The PDK used here is ASAP7 with modified .lib files: the timing, capacitance and power values were changed, while the .lef, .gds and wire RC files are unchanged. All results below are for the modified .lib, and differ from what the original PDK gives.

### src/rtl/hashmap_pin_pkg.sv
// Shared types and sizing helpers for the pin-limited hashmap host driver.
package hashmap_pin_pkg;
    localparam int KEY_BITS_DEF = 64;
    localparam int VAL_BITS_DEF = 64;

    typedef enum logic [1:0] {
        OP_INSERT = 2'd0,
        OP_LOOKUP = 2'd1,
        OP_MODIFY = 2'd2,
        OP_DELETE = 2'd3
    } hm_op_t;

    function automatic int shift_len(input int key_bits, input int val_bits);
        return (key_bits > val_bits) ? key_bits : val_bits;
    endfunction
endpackage

### src/rtl/hashmap_pin_rx.sv
// Deserialiser for the returned value stream: valid_p marks the MSB, value_p carries
// VAL_BITS bits MSB first; a fresh valid_p mid-word restarts capture and flags overrun.
module hashmap_pin_rx
    import hashmap_pin_pkg::*;
#(
    parameter int VAL_BITS = VAL_BITS_DEF
) (
    input  logic                clk,
    input  logic                rst,
    input  logic                valid_p,
    input  logic                value_p,
    output logic                rsp_valid,
    output logic [VAL_BITS-1:0] rsp_value,
    output logic                rsp_overrun
);
    typedef enum logic {RX_IDLE, RX_SHIFT} rx_state_t;

    localparam int CW = $clog2(VAL_BITS + 1);
    localparam int SW = VAL_BITS - 1;

    rx_state_t     r_state, w_nxt_state;
    logic [CW-1:0] r_cnt, w_nxt_cnt;
    // Holds the bits already received; the final bit is taken straight from the pin.
    logic [SW-1:0] r_sh, w_nxt_sh;
    logic          w_done;
    logic          w_overrun;

    always_comb begin
        w_nxt_state = r_state;
        w_nxt_cnt   = r_cnt;
        w_nxt_sh    = r_sh;
        w_done      = 1'b0;
        w_overrun   = 1'b0;
        case (r_state)
            RX_IDLE: begin
                if (valid_p) begin
                    w_nxt_state = RX_SHIFT;
                    w_nxt_cnt   = CW'(1);
                    w_nxt_sh    = SW'(value_p);
                end
            end
            RX_SHIFT: begin
                if (valid_p) begin
                    w_overrun = 1'b1;
                    w_nxt_cnt = CW'(1);
                    w_nxt_sh  = SW'(value_p);
                end else if (r_cnt == CW'(VAL_BITS - 1)) begin
                    w_done      = 1'b1;
                    w_nxt_state = RX_IDLE;
                    w_nxt_cnt   = '0;
                end else begin
                    w_nxt_cnt = r_cnt + CW'(1);
                    w_nxt_sh  = {r_sh[SW-2:0], value_p};
                end
            end
            default: w_nxt_state = RX_IDLE;
        endcase
    end

    always_ff @(posedge clk or posedge rst) begin
        if (rst) begin
            r_state     <= RX_IDLE;
            r_cnt       <= '0;
            r_sh        <= '0;
            rsp_valid   <= 1'b0;
            rsp_value   <= '0;
            rsp_overrun <= 1'b0;
        end else begin
            r_state     <= w_nxt_state;
            r_cnt       <= w_nxt_cnt;
            r_sh        <= w_nxt_sh;
            rsp_valid   <= w_done;
            rsp_overrun <= w_overrun;
            if (w_done) begin
                rsp_value <= {r_sh, value_p};
            end
        end
    end
endmodule

### src/rtl/hashmap_pin_driver.sv
// Host-side driver for the pin-limited serial hashmap: serialises parallel commands
// onto the 1-bit pins and hands the returned value stream to the deserialiser.
//
//   state     | meaning
//   IDLE      | ready for a command
//   WAIT_BUSY | insert accepted, waiting for busy_p to drop
//   SHIFT     | shifting SHIFT_LEN bits, strobes on the last bit
//   GUARD     | post-insert hold-off while busy_p propagates back
module hashmap_pin_driver
    import hashmap_pin_pkg::*;
#(
    parameter int KEY_BITS   = KEY_BITS_DEF,
    parameter int VAL_BITS   = VAL_BITS_DEF,
    parameter int BUSY_GUARD = 4
) (
    input  logic                clk,
    input  logic                rst,
    input  logic                cmd_valid,
    output logic                cmd_ready,
    input  logic [1:0]          cmd_op,
    input  logic [KEY_BITS-1:0] cmd_key,
    input  logic [VAL_BITS-1:0] cmd_value,
    output logic                insert_p,
    output logic                ins_key_p,
    output logic                ins_value_p,
    output logic                lookup_p,
    output logic                key_p,
    output logic                modify_p,
    output logic                del_p,
    output logic                mod_value_p,
    input  logic                busy_p,
    input  logic                valid_p,
    input  logic                value_p,
    output logic                rsp_valid,
    output logic [VAL_BITS-1:0] rsp_value,
    output logic                rsp_overrun
);
    localparam int SL = shift_len(KEY_BITS, VAL_BITS);
    localparam int CW = $clog2(SL + BUSY_GUARD + 1);

    typedef enum logic [1:0] {IDLE, WAIT_BUSY, SHIFT, GUARD} tx_state_t;

    tx_state_t     r_state, w_nxt_state;
    hm_op_t        r_op, w_nxt_op;
    logic [CW-1:0] r_cnt, w_nxt_cnt;
    logic [SL-1:0] r_sh_key, w_nxt_sh_key;
    logic [SL-1:0] r_sh_val, w_nxt_sh_val;
    logic          w_shift_nxt;
    logic          w_last_nxt;
    logic          w_ins_nxt;

    always_comb begin
        w_nxt_state  = r_state;
        w_nxt_op     = r_op;
        w_nxt_cnt    = r_cnt;
        w_nxt_sh_key = r_sh_key;
        w_nxt_sh_val = r_sh_val;
        case (r_state)
            IDLE: begin
                if (cmd_valid && cmd_ready) begin
                    w_nxt_op     = hm_op_t'(cmd_op);
                    w_nxt_cnt    = '0;
                    w_nxt_sh_key = SL'(cmd_key);
                    w_nxt_sh_val = SL'(cmd_value);
                    w_nxt_state  = (hm_op_t'(cmd_op) == OP_INSERT) ? WAIT_BUSY : SHIFT;
                end
            end
            WAIT_BUSY: begin
                if (!busy_p) begin
                    w_nxt_state = SHIFT;
                end
            end
            SHIFT: begin
                w_nxt_sh_key = {r_sh_key[SL-2:0], 1'b0};
                w_nxt_sh_val = {r_sh_val[SL-2:0], 1'b0};
                if (r_cnt == CW'(SL - 1)) begin
                    w_nxt_cnt   = '0;
                    w_nxt_state = (r_op == OP_INSERT && BUSY_GUARD > 0) ? GUARD : IDLE;
                end else begin
                    w_nxt_cnt = r_cnt + CW'(1);
                end
            end
            GUARD: begin
                if (r_cnt == CW'(BUSY_GUARD - 1)) begin
                    w_nxt_cnt   = '0;
                    w_nxt_state = IDLE;
                end else begin
                    w_nxt_cnt = r_cnt + CW'(1);
                end
            end
            default: w_nxt_state = IDLE;
        endcase
    end

    // Pins are registered from next-state values so each cycle's pin levels match its state.
    assign w_shift_nxt = (w_nxt_state == SHIFT);
    assign w_last_nxt  = w_shift_nxt && (w_nxt_cnt == CW'(SL - 1));
    assign w_ins_nxt   = (w_nxt_op == OP_INSERT);

    always_ff @(posedge clk or posedge rst) begin
        if (rst) begin
            r_state     <= IDLE;
            r_op        <= OP_INSERT;
            r_cnt       <= '0;
            r_sh_key    <= '0;
            r_sh_val    <= '0;
            cmd_ready   <= 1'b0;
            insert_p    <= 1'b0;
            ins_key_p   <= 1'b0;
            ins_value_p <= 1'b0;
            lookup_p    <= 1'b0;
            key_p       <= 1'b0;
            modify_p    <= 1'b0;
            del_p       <= 1'b0;
            mod_value_p <= 1'b0;
        end else begin
            r_state     <= w_nxt_state;
            r_op        <= w_nxt_op;
            r_cnt       <= w_nxt_cnt;
            r_sh_key    <= w_nxt_sh_key;
            r_sh_val    <= w_nxt_sh_val;
            cmd_ready   <= (w_nxt_state == IDLE);
            ins_key_p   <= w_shift_nxt && w_ins_nxt && w_nxt_sh_key[SL-1];
            ins_value_p <= w_shift_nxt && w_ins_nxt && w_nxt_sh_val[SL-1];
            key_p       <= w_shift_nxt && !w_ins_nxt && w_nxt_sh_key[SL-1];
            mod_value_p <= w_shift_nxt && (w_nxt_op == OP_MODIFY) && w_nxt_sh_val[SL-1];
            insert_p    <= w_last_nxt && w_ins_nxt;
            lookup_p    <= w_last_nxt && !w_ins_nxt;
            modify_p    <= w_last_nxt && (w_nxt_op == OP_MODIFY);
            del_p       <= w_last_nxt && (w_nxt_op == OP_DELETE);
        end
    end

    hashmap_pin_rx #(
        .VAL_BITS(VAL_BITS)
    ) u_rx (
        .clk        (clk),
        .rst        (rst),
        .valid_p    (valid_p),
        .value_p    (value_p),
        .rsp_valid  (rsp_valid),
        .rsp_value  (rsp_value),
        .rsp_overrun(rsp_overrun)
    );
endmodule

### config.mk
export PLATFORM = asap7
export DESIGN_NAME = hashmap_pin_driver
export DESIGN_NICKNAME = d
export VERILOG_FILES = /design/src/rtl/hashmap_pin_pkg.sv /design/src/rtl/hashmap_pin_rx.sv /design/src/rtl/hashmap_pin_driver.sv
export SDC_FILE = /design/constraint.sdc
export NUM_CORES = 1
export LEC_CHECK = 0
export BC_NLDM_LIB_FILES = /design/modified/asap7sc7p5t_AO_RVT_FF_nldm_211120.lib /design/modified/asap7sc7p5t_INVBUF_RVT_FF_nldm_220122.lib /design/modified/asap7sc7p5t_OA_RVT_FF_nldm_211120.lib /design/modified/asap7sc7p5t_SIMPLE_RVT_FF_nldm_211120.lib /design/modified/asap7sc7p5t_SEQ_RVT_FF_nldm_220123.lib
export BUFFER_PORTS_ARGS = -buffer_cell BUFx2_ASAP7_75t_R
export CORE_ASPECT_RATIO = 0.9
export CORE_MARGIN = 1
export CORE_UTILIZATION = 55
export CORNER = BC
export CTS_BUF_LIST = BUFx16f_ASAP7_75t_R
export DETAILED_ROUTE_END_ITERATION = 16
export GPL_ROUTABILITY_DRIVEN = 0
export PLACE_DENSITY = 0.77
export SETUP_SLACK_MARGIN = 2.0
export SLEW_MARGIN = 20
export SYNTH_ARGS = -nofsm -noshare
export SYNTH_HDL_FRONTEND = slang
export SYNTH_SLANG_ARGS = --single-unit
### constraint.sdc
# times in ps, capacitances in fF
create_clock -name clk -period 760 [get_ports clk]
set_input_delay 76 -clock clk [delete_from_list [all_inputs] [get_ports clk]]
set_output_delay 76 -clock clk [all_outputs]
set_load 0.5 [all_outputs]
### asap7_excerpts/config.mk
# Excerpt of asap7/config.mk
# A value set with ?= is a default, which the design's own settings replace.
export DONT_USE_CELLS          = *x1p*_ASAP7* *xp*_ASAP7*
export DONT_USE_CELLS          += SDF* ICG*
export MIN_ROUTING_LAYER       ?= M2
export MIN_CLK_ROUTING_LAYER   ?= M4
export MAX_ROUTING_LAYER       ?= M7
### asap7_excerpts/tech.lef
# Excerpt of asap7/lef/asap7_tech_1x_201209.lef
LAYER M2
  TYPE ROUTING ;
  DIRECTION HORIZONTAL ;
  WIDTH 0.018 ;
  PITCH 0.045 0.036 ;
END M2
LAYER M3
  TYPE ROUTING ;
  DIRECTION VERTICAL ;
  PITCH 0.036 ;
  WIDTH 0.018 ;
END M3
LAYER M4
  TYPE ROUTING ;
  DIRECTION HORIZONTAL ;
  PITCH 0.048 ;
  WIDTH 0.024 ;
END M4
LAYER M5
  TYPE ROUTING ;
  DIRECTION VERTICAL ;
  PITCH 0.048 ;
  WIDTH 0.024 ;
END M5
LAYER M6
  TYPE ROUTING ;
  DIRECTION HORIZONTAL ;
  PITCH 0.064 ;
  WIDTH 0.032 ;
END M6
LAYER M7
  TYPE ROUTING ;
  DIRECTION VERTICAL ;
  PITCH 0.064 ;
  WIDTH 0.032 ;
  TYPE ROUTING ;
  DIRECTION VERTICAL ;
END M7
# Excerpt of asap7/lef/asap7sc7p5t_28_R_1x_220121a.lef
SITE asap7sc7p5t
  CLASS CORE ;
  SIZE 0.054 BY 0.270 ;
END asap7sc7p5t
### asap7_excerpts/setRC.tcl
# Excerpt of asap7/setRC.tcl
# kohm/um and fF/um, for estimates until the routed wires are extracted.
set_layer_rc -layer M2 -resistance 4.62311E-02 -capacitance 1.84542E-01
set_layer_rc -layer M3 -resistance 3.63251E-02 -capacitance 1.53955E-01
set_layer_rc -layer M4 -resistance 2.03083E-02 -capacitance 1.89434E-01
set_layer_rc -layer M5 -resistance 1.93005E-02 -capacitance 1.71593E-01
set_layer_rc -layer M6 -resistance 1.18619E-02 -capacitance 1.76146E-01
set_layer_rc -layer M7 -resistance 1.25311E-02 -capacitance 1.47030E-01
set_wire_rc -signal -resistance 3.23151E-02 -capacitance 1.73323E-01
set_wire_rc -clock -resistance 5.13971E-02 -capacitance 1.44549E-01
### asap7_excerpts/modified/cells.lib
/* modified .lib: these are not the original PDK's values */
/* An excerpt, not the whole library; the values are the modified ones that the flow read. Cells:
   for some kinds of gate, the type with the most total area after synthesis (run 1). Some cells of
   the worst setup path after layout (run 1) are included. Delay tables are given for some arcs of
   that path, cut to the rows and columns near its slews and loads. Further tables are examples,
   with their first few index points only. Units and nominal conditions, the same in each file, are
   given once. Other cells, attributes and tables are omitted. */
/* /design/modified/asap7sc7p5t_AO_RVT_FF_nldm_211120.lib (modified) */
library (asap7sc7p5t_AO_RVT_FF_nldm_211120) {
  delay_model : table_lookup;
  capacitive_load_unit (1,ff);
  leakage_power_unit : "1pW";
  time_unit : "1ps";
  voltage_unit : "1V";
  nom_voltage : 0.77;
  lu_table_template (delay_template_7x7_x1) {
    variable_1 : input_net_transition;
    variable_2 : total_output_net_capacitance;
  }
  cell (AO31x2_ASAP7_75t_R) {
    area : 0.23328;
    leakage_power () {
      value : 155.906;
    }
    pin (Y) {
      direction : output;
      function : "(A1 * A2 * A3) + (B)";
      max_capacitance : 92.16;
      timing () {
        related_pin : "A1";
        timing_sense : positive_unate;
        timing_type : combinational;
        cell_rise (delay_template_7x7_x1) {
          index_1 ("5, 10");
          index_2 ("1.44, 2.88, 5.76");
          values ( \
            "14.289, 16.6631, 20.7398", \
            "15.5881, 17.9627, 21.9806" \
          );
        }
      }
    }
    pin (A1) {
      direction : input;
      capacitance : 1.16241;
    }
    pin (A2) {
      direction : input;
      capacitance : 1.08821;
    }
    pin (A3) {
      direction : input;
      capacitance : 1.07874;
    }
    pin (B) {
      direction : input;
      capacitance : 0.936213;
    }
  }
}
/* /design/modified/asap7sc7p5t_INVBUF_RVT_FF_nldm_220122.lib (modified) */
library (asap7sc7p5t_INVBUF_RVT_FF_nldm_211120) {
  lu_table_template (delay_template_7x7_x1) {
    variable_1 : input_net_transition;
    variable_2 : total_output_net_capacitance;
  }
  power_lut_template (power_template_7x7_x1) {
    variable_1 : input_transition_time;
    variable_2 : total_output_net_capacitance;
  }
  cell (BUFx2_ASAP7_75t_R) {
    area : 0.0729;
    leakage_power () {
      value : 77.411;
    }
    pin (Y) {
      direction : output;
      function : "A";
      max_capacitance : 92.16;
      internal_power () {
        related_pin : "A";
        rise_power (power_template_7x7_x1) {
          index_1 ("5, 10, 20");
          index_2 ("1.44, 2.88, 5.76");
          values ( \
            "0.162221, 0.169624, 0.177481", \
            "0.157365, 0.163812, 0.171292", \
            "0.153243, 0.157746, 0.161753" \
          );
        }
      }
    }
    pin (A) {
      direction : input;
      capacitance : 0.536649;
    }
  }
  cell (BUFx3_ASAP7_75t_R) {
    area : 0.08748;
    pin (Y) {
      direction : output;
      function : "A";
      max_capacitance : 92.16;
      timing () {
        related_pin : "A";
        timing_sense : positive_unate;
        timing_type : combinational;
        cell_rise (delay_template_7x7_x1) {
          index_1 ("160, 320");
          index_2 ("23.04, 46.08, 92.16");
          values ( \
            "56.2264, 78.989, 124.19", \
            "64.7855, 87.344, 132.485" \
          );
        }
      }
    }
    pin (A) {
      direction : input;
      capacitance : 0.644967;
    }
  }
  cell (INVx1_ASAP7_75t_R) {
    area : 0.04374;
    leakage_power () {
      value : 29.3546;
    }
    pin (Y) {
      direction : output;
      function : "!A";
      max_capacitance : 46.08;
    }
    pin (A) {
      direction : input;
      capacitance : 0.567484;
    }
  }
  cell (INVx2_ASAP7_75t_R) {
    area : 0.05832;
    pin (Y) {
      direction : output;
      function : "!A";
      max_capacitance : 92.16;
      timing () {
        related_pin : "A";
        timing_sense : negative_unate;
        timing_type : combinational;
        cell_rise (delay_template_7x7_x1) {
          index_1 ("10, 20, 40, 80");
          index_2 ("46.08, 92.16");
          values ( \
            "61.4475, 118.336", \
            "64.6162, 121.479", \
            "71.3877, 128.017", \
            "84.5544, 141.029" \
          );
        }
      }
    }
    pin (A) {
      direction : input;
      capacitance : 1.09597;
    }
  }
}
/* /design/modified/asap7sc7p5t_OA_RVT_FF_nldm_211120.lib (modified) */
library (asap7sc7p5t_OA_RVT_FF_nldm_211120) {
  lu_table_template (delay_template_7x7_x1) {
    variable_1 : input_net_transition;
    variable_2 : total_output_net_capacitance;
  }
  power_lut_template (power_template_7x7_x1) {
    variable_1 : input_transition_time;
    variable_2 : total_output_net_capacitance;
  }
  cell (OA21x2_ASAP7_75t_R) {
    area : 0.10206;
    pin (Y) {
      direction : output;
      function : "(A1 * B) + (A2 * B)";
      max_capacitance : 92.16;
      timing () {
        related_pin : "A2";
        timing_sense : positive_unate;
        timing_type : combinational;
        cell_rise (delay_template_7x7_x1) {
          index_1 ("160, 320");
          index_2 ("1.44, 2.88, 5.76");
          values ( \
            "31.7349, 34.4088, 38.6663", \
            "38.5918, 41.5897, 46.1699" \
          );
        }
      }
    }
    pin (A1) {
      direction : input;
      capacitance : 0.426666;
    }
    pin (A2) {
      direction : input;
      capacitance : 0.447458;
    }
    pin (B) {
      direction : input;
      capacitance : 0.439061;
    }
  }
  cell (OA222x2_ASAP7_75t_R) {
    area : 0.17496;
    leakage_power () {
      value : 132.285;
    }
    pin (Y) {
      direction : output;
      function : "(A1 * B1 * C1) + (A1 * B1 * C2) + (A1 * B2 * C1) + (A1 * B2 * C2) + (A2 * B1 * C1) + (A2 * B1 * C2) + (A2 * B2 * C1) + (A2 * B2 * C2)";
      max_capacitance : 92.16;
      internal_power () {
        related_pin : "C2";
        when : "(!A1 * A2 * !B1 * B2 * !C1)";
        rise_power (power_template_7x7_x1) {
          index_1 ("5, 10, 20");
          index_2 ("1.44, 2.88");
          values ( \
            "0.13619, 0.136735", \
            "0.134263, 0.134711", \
            "0.132094, 0.132393" \
          );
        }
      }
    }
    pin (A1) {
      direction : input;
      capacitance : 0.450465;
    }
    pin (A2) {
      direction : input;
      capacitance : 0.420459;
    }
    pin (B1) {
      direction : input;
      capacitance : 0.419608;
    }
    pin (B2) {
      direction : input;
      capacitance : 0.38818;
    }
    pin (C1) {
      direction : input;
      capacitance : 0.42203;
    }
    pin (C2) {
      direction : input;
      capacitance : 0.398992;
    }
  }
}
/* /design/modified/asap7sc7p5t_SIMPLE_RVT_FF_nldm_211120.lib (modified) */
library (asap7sc7p5t_SIMPLE_RVT_FF_nldm_250407) {
  lu_table_template (delay_template_7x7) {
    variable_1 : input_net_transition;
    variable_2 : total_output_net_capacitance;
  }
  cell (AND3x1_ASAP7_75t_R) {
    area : 0.08748;
    cell_leakage_power : 50.2962;
    leakage_power () {
      value : 50.2962;
    }
    pin (Y) {
      direction : output;
      function : "(A * B * C)";
      max_capacitance : 46.08;
      timing () {
        related_pin : "A";
        timing_sense : positive_unate;
        timing_type : combinational;
        cell_rise (delay_template_7x7) {
          index_1 ("5, 10, 20");
          index_2 ("0.72, 1.44");
          values ( \
            "13.9499, 16.2171", \
            "15.062, 17.3167", \
            "17.2665, 19.533" \
          );
        }
      }
    }
    pin (A) {
      direction : input;
      capacitance : 0.627189;
    }
    pin (B) {
      direction : input;
      capacitance : 0.587949;
    }
    pin (C) {
      direction : input;
      capacitance : 0.6196;
    }
  }
  cell (NAND2x1_ASAP7_75t_R) {
    area : 0.08748;
    cell_leakage_power : 54.0369;
    leakage_power () {
      value : 54.0369;
    }
    pin (Y) {
      direction : output;
      function : "(!A) + (!B)";
      max_capacitance : 46.08;
      timing () {
        related_pin : "A";
        timing_sense : negative_unate;
        timing_type : combinational;
        cell_rise (delay_template_7x7) {
          index_1 ("5, 10, 20");
          index_2 ("0.72, 1.44");
          values ( \
            "12.0977, 15.2212", \
            "14.6546, 17.7968", \
            "19.1791, 22.9178" \
          );
        }
      }
    }
    pin (A) {
      direction : input;
      capacitance : 0.992662;
    }
    pin (B) {
      direction : input;
      capacitance : 0.994106;
    }
  }
  cell (NOR2x1_ASAP7_75t_R) {
    area : 0.08748;
    cell_leakage_power : 30.2761;
    leakage_power () {
      value : 30.2761;
    }
    pin (Y) {
      direction : output;
      function : "(!A * !B)";
      max_capacitance : 46.08;
      timing () {
        related_pin : "A";
        timing_sense : negative_unate;
        timing_type : combinational;
        cell_rise (delay_template_7x7) {
          index_1 ("5, 10");
          index_2 ("0.72, 1.44, 2.88");
          values ( \
            "7.75681, 9.91643, 14.1404", \
            "9.1501, 11.3786, 15.6237" \
          );
        }
      }
    }
    pin (A) {
      direction : input;
      capacitance : 0.81708;
    }
    pin (B) {
      direction : input;
      capacitance : 0.828143;
    }
  }
  cell (OR2x2_ASAP7_75t_R) {
    area : 0.08748;
    cell_leakage_power : 83.3032;
    leakage_power () {
      value : 83.3032;
    }
    pin (Y) {
      direction : output;
      function : "(A) + (B)";
      max_capacitance : 92.16;
    }
    pin (A) {
      direction : input;
      capacitance : 0.413366;
    }
    pin (B) {
      direction : input;
      capacitance : 0.41187;
    }
  }
  cell (OR5x1_ASAP7_75t_R) {
    area : 0.11664;
    pin (Y) {
      direction : output;
      function : "(A) + (B) + (C) + (D) + (E)";
      max_capacitance : 46.08;
      timing () {
        related_pin : "E";
        timing_sense : positive_unate;
        timing_type : combinational;
        cell_fall (delay_template_7x7) {
          index_1 ("20, 40");
          index_2 ("1.44, 2.88");
          values ( \
            "36.968, 42.1233", \
            "39.3605, 44.5211" \
          );
        }
      }
    }
    pin (A) {
      direction : input;
      capacitance : 0.408485;
    }
    pin (B) {
      direction : input;
      capacitance : 0.376184;
    }
    pin (C) {
      direction : input;
      capacitance : 0.374741;
    }
    pin (D) {
      direction : input;
      capacitance : 0.375034;
    }
    pin (E) {
      direction : input;
      capacitance : 0.404387;
    }
  }
  cell (TIEHIx1_ASAP7_75t_R) {
    area : 0.04374;
    cell_leakage_power : 0.596744;
    leakage_power () {
      value : 0.596744;
    }
    pin (H) {
      direction : output;
      function : "1";
    }
  }
  cell (XNOR2x2_ASAP7_75t_R) {
    area : 0.16038;
    cell_leakage_power : 145.103;
    leakage_power () {
      value : 145.103;
    }
    pin (Y) {
      direction : output;
      function : "(A * B) + (!A * !B)";
      max_capacitance : 92.16;
      timing () {
        related_pin : "A";
        timing_sense : non_unate;
        timing_type : combinational;
        cell_rise (delay_template_7x7) {
          index_1 ("5, 10, 20");
          index_2 ("1.44, 2.88, 5.76");
          values ( \
            "27.9927, 31.0536, 36.5492", \
            "29.5524, 32.6207, 38.1108", \
            "32.2824, 35.3468, 40.851" \
          );
        }
      }
    }
    pin (A) {
      direction : input;
      capacitance : 1.00648;
    }
    pin (B) {
      direction : input;
      capacitance : 0.943336;
    }
  }
}
/* /design/modified/asap7sc7p5t_SEQ_RVT_FF_nldm_220123.lib (modified) */
library (asap7sc7p5t_SEQ_RVT_FF_nldm_220123) {
  lu_table_template (delay_template_7x7) {
    variable_1 : input_net_transition;
    variable_2 : total_output_net_capacitance;
  }
  power_lut_template (passive_power_template_7x1) {
    variable_1 : input_transition_time;
  }
  cell (DFFASRHQNx1_ASAP7_75t_R) {
    area : 0.37908;
    leakage_power () {
      value : 207.831;
    }
    pin (QN) {
      direction : output;
      function : "IQN";
      max_capacitance : 46.08;
      timing () {
        related_pin : "CLK";
        timing_sense : non_unate;
        timing_type : rising_edge;
        cell_fall (delay_template_7x7) {
          index_1 ("5, 10, 20, 40");
          index_2 ("2.88, 5.76");
          values ( \
            "42.5485, 51.3148", \
            "43.948, 52.7117", \
            "46.5002, 55.2643", \
            "50.2654, 59.0366" \
          );
        }
      }
    }
    pin (CLK) {
      direction : input;
      capacitance : 0.488057;
      internal_power () {
        when : "(!D * !RESETN * !SETN * !QN)";
        rise_power (passive_power_template_7x1) {
          index_1 ("5, 10, 20");
          values ( \
            "0.29436, 0.290101, 0.285975" \
          );
        }
      }
    }
    pin (D) {
      direction : input;
      capacitance : 0.604726;
    }
    pin (RESETN) {
      direction : input;
      capacitance : 0.778822;
    }
    pin (SETN) {
      direction : input;
      capacitance : 1.12953;
    }
    ff (IQN,IQNN) {
      clear : "!SETN";
      clocked_on : "CLK";
      next_state : "!D";
      preset : "!RESETN";
    }
  }
}
# results with the modified .lib
* Word level (Yosys, flattened, before mapping)
Index checks and enable logic that the tools add are counted.
** Word-level totals
- Input bits :: 136
- Output and inout port bits :: 75
- Register bits after elaboration :: 285
** Operators by class
- Reductions and logical operators :: 22
- Equality and inequality tests :: 13
- Add/sub/neg operators :: 2
- Bitwise logic cells :: 1
- Multiplexer cells :: 33
** Operators with widths (number)
- $pmux W64 S2 :: 2
- $mux W63 :: 3
- $mux W64 :: 2
- $pmux W63 S2 :: 1
- $mux W7 :: 6
- $eq A7 B6 Y1 const B :: 3
- $pmux W7 S3 :: 1
- $mux W2 :: 8
- $add A7 B1 Y7 const B :: 2
- $pmux W7 S2 :: 1
- $logic_and A1 B1 Y1 :: 13
- $eq A2 B2 Y1 const B :: 5
- $logic_not A2 Y1 :: 5
- $pmux W2 S4 :: 1
- $eq A7 B2 Y1 const B :: 1
- $mux W1 :: 7
- $ne A2 B2 Y1 const B :: 2
- $reduce_and A2 Y1 :: 2
- $ne A3 B3 Y1 const B :: 1
- $eq A2 B1 Y1 const B :: 1
- $pmux W1 S2 :: 1
- $reduce_bool A2 Y1 :: 1
- $logic_not A1 Y1 :: 1
- $not A1 Y1 :: 1

* Longest topological paths before layout
Gate-level depths: netlist (run 1).
- Depth after elaboration :: 7
- Gate-level depth with buffers :: 9

* Modules after synthesis
From an unflattened synthesis (run 1), not the netlist that was laid out.
** Second synthesis, totals
- Cell total of the unflattened synthesis :: 1122
- Area, all modules :: 188.563 um2
** Modules (own cells, without submodules)
- hashmap_pin_driver :: cells each 669, area each 105.807 um2, instances 1
- hashmap_pin_rx :: cells each 453, area each 82.756 um2, instances 1

* Worst setup path after synthesis (run 1)
Ideal clock, no wire load.
- Path kind :: in2reg
- Start :: input port cmd_valid
- End :: register key_p
- Stages :: 9
- Slack :: 513.6 ps
- Buffers on the path :: 4
- Arrival :: 242.1 ps
- Setup time :: 4.3 ps
- Cells stage by stage :: BUFx3 -> INVx1 -> OR4x1 -> BUFx8 -> OA21x2 -> OA211x2 -> BUFx6f -> OA211x2 -> BUFx6f
** On the way
- Word-level cells in the longest chain between the ends :: 7
- Elaborated cells on any way between the ends :: 12
** RTL lines
- start: declaration :: line hashmap_pin_driver.sv:18 : input logic cmd_valid,
- $logic_and A1 B1 Y1 * :: line hashmap_pin_driver.sv:60 : if (cmd_valid && cmd_ready) begin
- parallel branches: the longest is 5 deep, another holds $pmux W2 S4
- $logic_and A1 B1 Y1 * :: line hashmap_pin_driver.sv:125 : key_p <= w_shift_nxt && !w_ins_nxt && w_nxt_sh_key[SL-1];
- end signal: assignment :: line hashmap_pin_driver.sv:125
- end: declaration :: line hashmap_pin_driver.sv:27 : output logic key_p,
Every way passes the cells marked *. The select of a mux whose other input is x is not followed.
A chain may end at the register's enable or synchronous reset.

* Worst setup path after layout (run 1)
- Start :: register u_rx.r_state
- End :: register u_rx.rsp_value[41]
** On the way
- Word-level cells in the longest chain between the ends :: 1
** RTL lines
- start: declaration :: line hashmap_pin_rx.sv:21 : rx_state_t r_state, w_nxt_state;
- start signal: assignment :: line hashmap_pin_rx.sv:69 : r_state <= w_nxt_state;
- $mux W1 :: line hashmap_pin_rx.sv:34 : case (r_state)
- end signal: assignment :: line hashmap_pin_rx.sv:75 : rsp_value <= {r_sh, value_p};
- end: declaration :: line hashmap_pin_rx.sv:13 : output logic [VAL_BITS-1:0] rsp_value,
No other way between the ends.

* Use of the excerpt's cells after synthesis (run 1)
** Instances and area
- DFFASRHQNx1 :: number 285, area 108.038 um2
- OA222x2 :: number 123, area 21.520 um2
- BUFx2 :: number 178, area 12.976 um2
- INVx1 :: number 222, area 9.710 um2
- OA21x2 :: number 68, area 6.940 um2
- NAND2x1 :: number 74, area 6.474 um2
- AND3x1 :: number 12, area 1.050 um2
- BUFx3 :: number 10, area 0.875 um2
- AO31x2 :: number 3, area 0.700 um2
- OR2x2 :: number 7, area 0.612 um2
- XNOR2x2 :: number 3, area 0.481 um2
- NOR2x1 :: number 4, area 0.350 um2
- OR5x1 :: number 3, area 0.350 um2
- INVx2 :: number 1, area 0.058 um2
- TIEHIx1 :: number 1, area 0.044 um2
- types not in the excerpt (25) :: number 138, area 18.181 um2
- all cells :: number 1132, area 188.359 um2

* Cell delays on the worst setup path of the routed design (run 1)
Loads are pin plus wire capacitance. Wire resistance can move a delay away from a plain table lookup.
** Start of the path
- Path kind :: reg2reg
- Launch clock arrival :: 59.3 ps
** Arc by arc
- DFFASRHQNx1 :: arc CLK->QN, edges rise->fall, input wire delay 0.0 ps, slew at the input 12.1 ps, fanout 8, load 5.67 fF, cell delay 52.7 ps, output arrival 112.0 ps
- OR5x1 :: arc A->Y, edges fall->fall, input wire delay 0.2 ps, slew at the input 37.7 ps, fanout 4, load 2.96 fF, cell delay 41.2 ps, output arrival 153.4 ps
- OR5x1 :: arc E->Y, edges fall->fall, input wire delay 0.3 ps, slew at the input 23.8 ps, fanout 4, load 2.71 fF, cell delay 41.9 ps, output arrival 195.7 ps
- INVx2 :: arc A->Y, edges fall->rise, input wire delay 0.1 ps, slew at the input 22.2 ps, fanout 60, load 51.14 fF, cell delay 64.9 ps, output arrival 260.6 ps
- BUFx3 :: arc A->Y, edges rise->rise, input wire delay 17.0 ps, slew at the input 164.8 ps, fanout 68, load 55.20 fF, cell delay 68.7 ps, output arrival 346.3 ps
- OA21x2 :: arc A2->Y, edges rise->rise, input wire delay 40.6 ps, slew at the input 185.2 ps, fanout 1, load 0.75 fF, cell delay 31.5 ps, output arrival 418.4 ps
** At the end point
- Arrival :: 418.5 ps
- Required time :: 804.4 ps
- Slack :: 385.9 ps

# results with the modified .lib
==> metrics.yaml, run 1 <==
run_status:
  status: "completed"
power_and_ir_drop:
  worst_ir_drop_vdd_mv: 2.61
  power_density_nw_per_um2: 6450
  leakagePower_nw: 89.9
cells_and_area:
  areaGrowthSynthToFinish_pct: 13.5
  antenna_cells: 0
  final_cell_area_sq_um: 214
  register_area_sq_um: 108
  nets: 1589
  drive_above_1_share_pct: 32.8
  fillers: 1657
  multi_input_comb_area_sq_um: 54.7
clocking:
  clkLatencyLatePin_ps: 62
  cts_buffer_depth: 3
  cts.sinks: 285
  htreeDepth: 1
  cts_resized: 0
  postCtsSetupRepairBufs: 0
  clk_pin_slew_ps: 15
  ctsHoldBuffers: 0
  cts_tree: "done"
  cts-buffers-inserted: 17
  cts_root_buf: "BUFx16f"
sta:
  tightest_slew_ps: 206
  hold-worst-slack_ps: 30.3
  hold_viol_final: 0
  period_needed_ps: 374
  rsz0062_at_grt: "false"
  drv_slew: 0
  fin_worst_skew_ps: 6.48
  finalSetupTns_ps: 0
  setup_viol: 0
  max-slew-margin-rel_pct: 35.5
  layout_setup_ws_ps: 386
  max_freq_ghz: 2.67
  period_share_pct: 49.2
flow_run:
  cap_violations: 0
yosys:
  synthCells: 1132
  syn_area_sq_um: 188
  avgSynthCellArea_sq_um: 0.166
  ys_seq_elements: 285
  ys.warnings.count: 1
  synthDistinctLibCells: 40
  seq_area_frac_synth_pct: 57.4
worst_setup_path:
  cp_slowest_cell: "BUFx3"
  crit_chain: "OR5x1, OR5x1, INVx2, BUFx3, OA21x2"
  worstSetupPathType: "reg2reg"
  required_ps: 804
  crit_buf_inv: 2
  slowest_delay_ps: 69
  end_kind: "flip-flop"
  crit_path_max_fanout: 68
  critPathTopFamily: "buffers and inverters"
  cp.arrival_ps: 418
  cp_common_cell: "OR5x1"
  start_kind: "flip-flop"
floorplan:
  initial_core_util_pct: 56.1
  die-area_sq_um: 421
  floorplan.rows: 64
  pin_count: 211
  dieHeight_microns: 19.6
  die_x_microns: 21.5
  core-area_sq_um: 336
route:
  m3_length_mm: 1.54
  wl_mm: 3.36
  drt-m2-wl_mm: 1.22
  wl_per_cell_microns: 2.11
  drc_errors: 0
  wl_m4_microns: 410
  vias: 11800
  drt_iter0_markers: 418
  drtPass1Iterations: 4
  viasPerCell: 7.42
  antenna_left: 0
placement:
  place_area_sq_um: 205
  place.detailed.hpwl_mm: 2.24
  portBuffers: 210
  dpl_worst_slack_ps: 408
min_path:
  hold_class: "in2reg"
global_route:
  grt_pass1_wl_mm: 5.30
  grtUsageTotal_pct: 9.37
  grt_max_degree: 128
  grt_pass1_vias: 10400
  grt_overflow: 0
==> worst paths after layout <==
check                                     startpoint                              to  slack (ps)  cells after the start
max                           u_rx.r_state$_DFF_PP0_  u_rx.rsp_value[41]$_DFFE_PP0P_         386                      5
min                                          valid_p       u_rx.r_cnt[0]$_DFFE_PP0P_          30                      2
max reg2reg                   u_rx.r_state$_DFF_PP0_  u_rx.rsp_value[41]$_DFFE_PP0P_         386                      5
min reg2reg                u_rx.r_sh[16]$_DFFE_PP0P_       u_rx.r_sh[17]$_DFFE_PP0P_          32                      1
max in group asynchronous                        rst            r_state[1]$_DFF_PP0_         560                      3
min in group asynchronous                        rst        r_sh_val[54]$_DFFE_PP0P_          57                      2
==> per-stage QoR <==
step                cells  utilization, %  power [W]
CTS                  1586            63.1    0.00137
floorplan            1416               -    0.00108
global placement     1556            60.9    0.00101
finish               1592            63.7    0.00138
detailed placement   1556            60.9    0.00102
global route         1592            63.7    0.00143
==> per-layer routing <==
layer  share of wire [%]  track usage [%]  up-vias
M1                     -                -     4138
M2                    36             24.3     6647
M4                    12             2.47      161
M6                     0                0        0
M5                   5.8             3.22        0
M7                     0                0        -
M3                    46             16.8      873
==> cell families (layout without fill, tap and decap cells) <==
kind of cell | count (synthesis) | after routing | synth area share (%)
buffers and inverters | 426 | 474 | 13.6
flip-flops | 285 | 285 | 57.4
AO/OA/AOI/OAI | 281 | 281 | 21.9
AND/OR/NAND/NOR | 134 | 134 | 6.63
XOR/XNOR | 5 | 5 | 0.426
other | 1 | 285 | 0.0232
==> state kept, by name, summed over array words and instances (netlist names), 2 cells and up <==
name / flops
u_rx.rsp_value: 64
r_op: 2
r_state: 2
u_rx.r_cnt: 7
u_rx.r_sh: 63
r_cnt: 7
r_sh_val: 64
r_sh_key: 64
==> final cells by class <==
type | count | share of cell area [%]
Sequential cell | 285 | 50.5
Multi-Input combinational cell | 420 | 25.6
Timing Repair Buffer | 221 | 8.32
Tie cell | 285 | 5.83
Inverter | 223 | 4.58
Clock buffer | 18 | 2.70
Tap cell | 128 | 1.75
Clock inverter | 12 | 0.743
==> where the power goes <==
group / internal [W] / switching, W
logic: 0.000167 / 0.000216
registers: 0.000586 / 0.0000481
clock network: 0.000163 / 0.000201
==> cells in the mapped netlist (all sizes together) <==
cell type	count	area share [%]
AO31	3	0.37
AO21	4	0.19
AND2	7	0.33
NOR2	4	0.19
INV	223	5.2
DFFASRHQN	285	57
AOI21	2	0.12
OR3	7	0.35
OA33	1	0.077
AND4	9	0.54
OA21	68	3.7
NAND2	74	3.4
AOI211	2	0.19
AO221	3	0.24
OAI22	65	5.0
AND3	12	0.56
TIEHI	1	0.023
AO32	2	0.12
AND5	2	0.12
XOR2	2	0.17
OR2	8	0.39
BUF	203	8.4
XNOR2	3	0.26
NAND3	1	0.085
NOR3	2	0.17
OR4	5	0.28
OA222	123	11
OAI21	3	0.19
OA211	5	0.31
OR5	3	0.19
==> placed cells by master, fill, tap and decap left out, types with 2 or more instances in the layout <==
| cell type | count |
|---|---|
| DFFASRHQNx1 | 285 |
| TIEHIx1 | 285 |
| INVx1 | 226 |
| BUFx2 | 210 |
| OA222x2 | 123 |
| NAND2x1 | 73 |
| OA21x2 | 68 |
| OAI22x1 | 65 |
| BUFx16f | 24 |
| AND3x1 | 12 |
| AND2x2 | 7 |
| OR2x2 | 7 |
| AND4x2 | 7 |
| OR3x1 | 6 |
| OA211x2 | 5 |
| AO21x1 | 4 |
| NOR2x1 | 4 |
| OR5x1 | 3 |
| INVx2 | 3 |
| OR4x1 | 3 |
| AO31x2 | 3 |
| OAI21x1 | 3 |
| XNOR2x2 | 3 |
| INVx3 | 3 |
| BUFx3 | 3 |
| AOI21x1 | 2 |
| OR4x2 | 2 |
| AO32x1 | 2 |
| XOR2x2 | 2 |
| AND4x1 | 2 |
| NOR3x1 | 2 |
| AOI211x1 | 2 |
| AO221x1 | 2 |
| AND5x1 | 2 |
| BUFx6f | 2 |
(Power assumes the default switching activity.)
==> inputs of run 2 (changes only) <==
ABC_AREA = 1   (was not set)
clock period = 386 ps   (was 760 ps; I/O delays follow)
# results with the modified .lib
==> metrics.yaml, run 2 <==
power_and_ir_drop:
  sw_frac_of_total_pct: 39.6
  power_density_nw_per_um2: 11100
  power.share.combinational_pct: 33.8
  worst_ir_drop_vdd_mv: 6.26
  p_seq_share_pct: 39.5
  leakagePower_nw: 93.3
  internal_power_w: 0.00155
  p_sw_w: 0.00102
  power_frac_clock_pct: 26.7
sta:
  max-slew-margin-rel_pct: 42.6
  hold_viol_final: 0
  max_freq_ghz: 3.63
  drv_slew: 0
  rsz0062_at_grt: "false"
  fin_worst_skew_ps: 6.14
  hold-worst-slack_ps: 2.52
  period_needed_ps: 275
  tightest_slew_ps: 184
  setup_viol: 0
  layout_setup_ws_ps: 111
  period_share_pct: 71.3
  finalSetupTns_ps: 0
min_path:
  worstHoldStart: "cmd_value[28]"
  hold_class: "in2reg"
  whs_path_depth: 3
  holdPathEnd: "r_sh_val[28]$_DFFE_PP0P_"
run_status:
  status: "completed"
floorplan:
  dieHeight_microns: 19.6
  die-area_sq_um: 421
  die_x_microns: 21.5
  initial_core_util_pct: 56.1
  pin_count: 211
  core-area_sq_um: 336
  floorplan.rows: 64
placement:
  dpl_worst_slack_ps: 132
  portBuffers: 210
  place.detailed.hpwl_mm: 2.34
route:
  wl_m4_microns: 387
  m3_length_mm: 1.68
  wl_per_cell_microns: 1.85
  drc_errors: 0
  wl_mm: 3.47
  antenna_left: 0
  viasPerCell: 6.74
  drt_iter0_markers: 461
  drt-m2-wl_mm: 1.23
  vias: 12700
  drtPass1Iterations: 4
worst_setup_path:
  crit_path_max_fanout: 56
  r2r_cells: 7
  rrSetupSlack_ps: 111
  worstSetupPathType: "reg2reg"
  cp.arrival_ps: 320
  r2r-end: "u_rx.rsp_value[38]$_DFFE_PP0P_"
  startpoint: "u_rx.r_cnt[0]$_DFFE_PP0P_"
  cp_slowest_cell: "DFFASRHQNx1"
  critPathTopFamily: "simple AND/OR/NAND/NOR gates"
  crit_chain: "NOR2x2, AND3x2, AND3x1, AND3x4, BUFx6f, NOR2x1, AOI21x1"
  timing.rr.start: "u_rx.r_cnt[0]$_DFFE_PP0P_"
  crit_buf_inv: 1
  slowest_delay_ps: 47
  end_kind: "flip-flop"
  required_ps: 431
  start_kind: "flip-flop"
cells_and_area:
  final_common_cell: "BUFx2"
  final_cell_mix: "342 x BUFx2, 285 x DFFASRHQNx1, 285 x TIEHIx1"
  areaGrowthSynthToFinish_pct: 22.8
  utilization_pct: 68.9
  top_regs: "r_sh_key x64, r_sh_val x64, u_rx.rsp_value x64"
  drive_above_1_share_pct: 30.6
  nets: 1879
  antenna_cells: 0
yosys:
  synth_most_common_cell: "DFFASRHQNx1"
  avgSynthCellArea_sq_um: 0.162
  ys_async_sr_fraction_pct: 100
  synthDistinctLibCells: 27
  synthCells: 1161
  ys.flop_type: "DFFASRHQNx1"
  ys.warnings.count: 1
  ys_seq_elements: 285
  syn_area_sq_um: 188
  seq_area_frac_synth_pct: 57.3
  synth_top_area_share_pct: 57.3
  yosys-top-cells-area: "DFFASRHQNx1 57%, AO221x1 9.6%, AND2x2 6.4%"
  synth_top_area_cell: "DFFASRHQNx1"
  synthTopCellsByCount: "285 x DFFASRHQNx1, 240 x INVx1, 138 x AND2x2"
global_route:
  use_m4_pct: 2.45
  grt_max_degree: 131
  grtUsageTotal_pct: 9.78
  grt_overflow: 0
  m2_usage_pct: 24.0
  grt_pass1_wl_mm: 5.60
  grt_pass1_vias: 11600
  grt_busiest_layer: "M2"
  use_m3_pct: 19.2
flow_run:
  cap_violations: 0
clocking:
  clk_pin_slew_ps: 23
  cts.sinks: 285
  cts_buffer_depth: 3
  cts-buffers-inserted: 16
  htreeDepth: 1
  cts_tree: "done"
  clkLatencyLatePin_ps: 62
  cts_root_buf: "BUFx16f"
==> run 2: cell types whose count changed in the layout (fill, tap and decap cells not counted), moves of 7 or more <==
cell	delta
OA21x2	-66
AOI21x1	+67
NAND2x1	-72
AO221x1	+122
INVx1	+15
AO21x1	+12
AND4x2	-7
NOR2x1	+86
AND2x2	+131
OA222x2	-123
BUFx2	+132
OAI21x1	+14
==> run 2: how the worst max path moves through the flow <==
stage	end	slack [ps]	depth (start not counted)
final	u_rx.rsp_value[38]$_DFFE_PP0P_	111	7
after global routing	u_rx.rsp_value[45]$_DFFE_PP0P_	107	7
after CTS	u_rx.rsp_value[56]$_DFFE_PP0P_	128	7
after detailed placement	u_rx.rsp_value[56]$_DFFE_PP0P_	132	7
after global placement	u_rx.rsp_value[56]$_DFFE_PP0P_	137	7
after floorplan	cmd_ready$_DFF_PP0_	101	1
==> run 2: kinds of logic (layout without fill, tap and decap cells) <==
logic type | Yosys count | after routing | share of synthesized area, %
xor gates and xnor gates | 2 | 2 | 0.170
AOI/OAI and AO/OA | 300 | 300 | 21.3
DFF | 285 | 285 | 57.3
and+or+nand+nor | 255 | 255 | 12.0
other | 1 | 285 | 0.0232
buffers and inverters | 318 | 625 | 9.17
==> run 2: cell type report <==
class / count / area (sq um)
clock buffers: 18 / 5.77
clock inverters: 9 / 0.598
fillers: 1652 / 105
inverters: 240 / 10.6
multi-input cells: 557 / 63.3
flip-flops and latches: 285 / 108
well taps: 128 / 3.73
tie cells: 285 / 12.5
repair buffers: 358 / 26.9
==> run 2: worst register-to-register path, stage delays in order (launching register included) <==
cell         delay, ps
DFFASRHQNx1         47
NOR2x2              15
AND3x2              24
AND3x1              20
AND3x4              38
BUFx6f              75
NOR2x1              31
AOI21x1             11
==> run 2: timing repair <==
action,in CTS,in global routing
hold endpoints to repair,132,12
resized for setup,0,0
setup buffers,0,0
hold buffers,130,2
==> run 2: routing by layer <==
metal / up-vias / share of wire [%]
M1: 4701 / -
M2: 6954 / 36
M4: 142 / 11
M5: 0 / 4.8
M6: 0 / 0
M3: 877 / 48
M7: - / 0
==> run 2: through the flow <==
stage	area (sq um)	cells	total power, W
2_1_floorplan	201	1445	0.00178
3_3_place_gp	215	1720	0.00185
3_5_place_dp	215	1720	0.00186
4_1_cts	231	1877	0.00256
5_1_grt	231	1880	0.00266
6_report	231	1880	0.00256
==> run 2: power groups by stage <==
| stage | Clock (W) | Sequential (W) | Combinational [W] |
|---|---|---|---|
| after floorplan | 0 | 0.00101 | 0.000767 |
| after global placement | 0 | 0.00103 | 0.000823 |
| after detailed placement | 0 | 0.00103 | 0.000833 |
| after CTS | 0.000693 | 0.00101 | 0.000858 |
| after global routing | 0.000720 | 0.00102 | 0.000918 |
| final | 0.000684 | 0.00101 | 0.000867 |
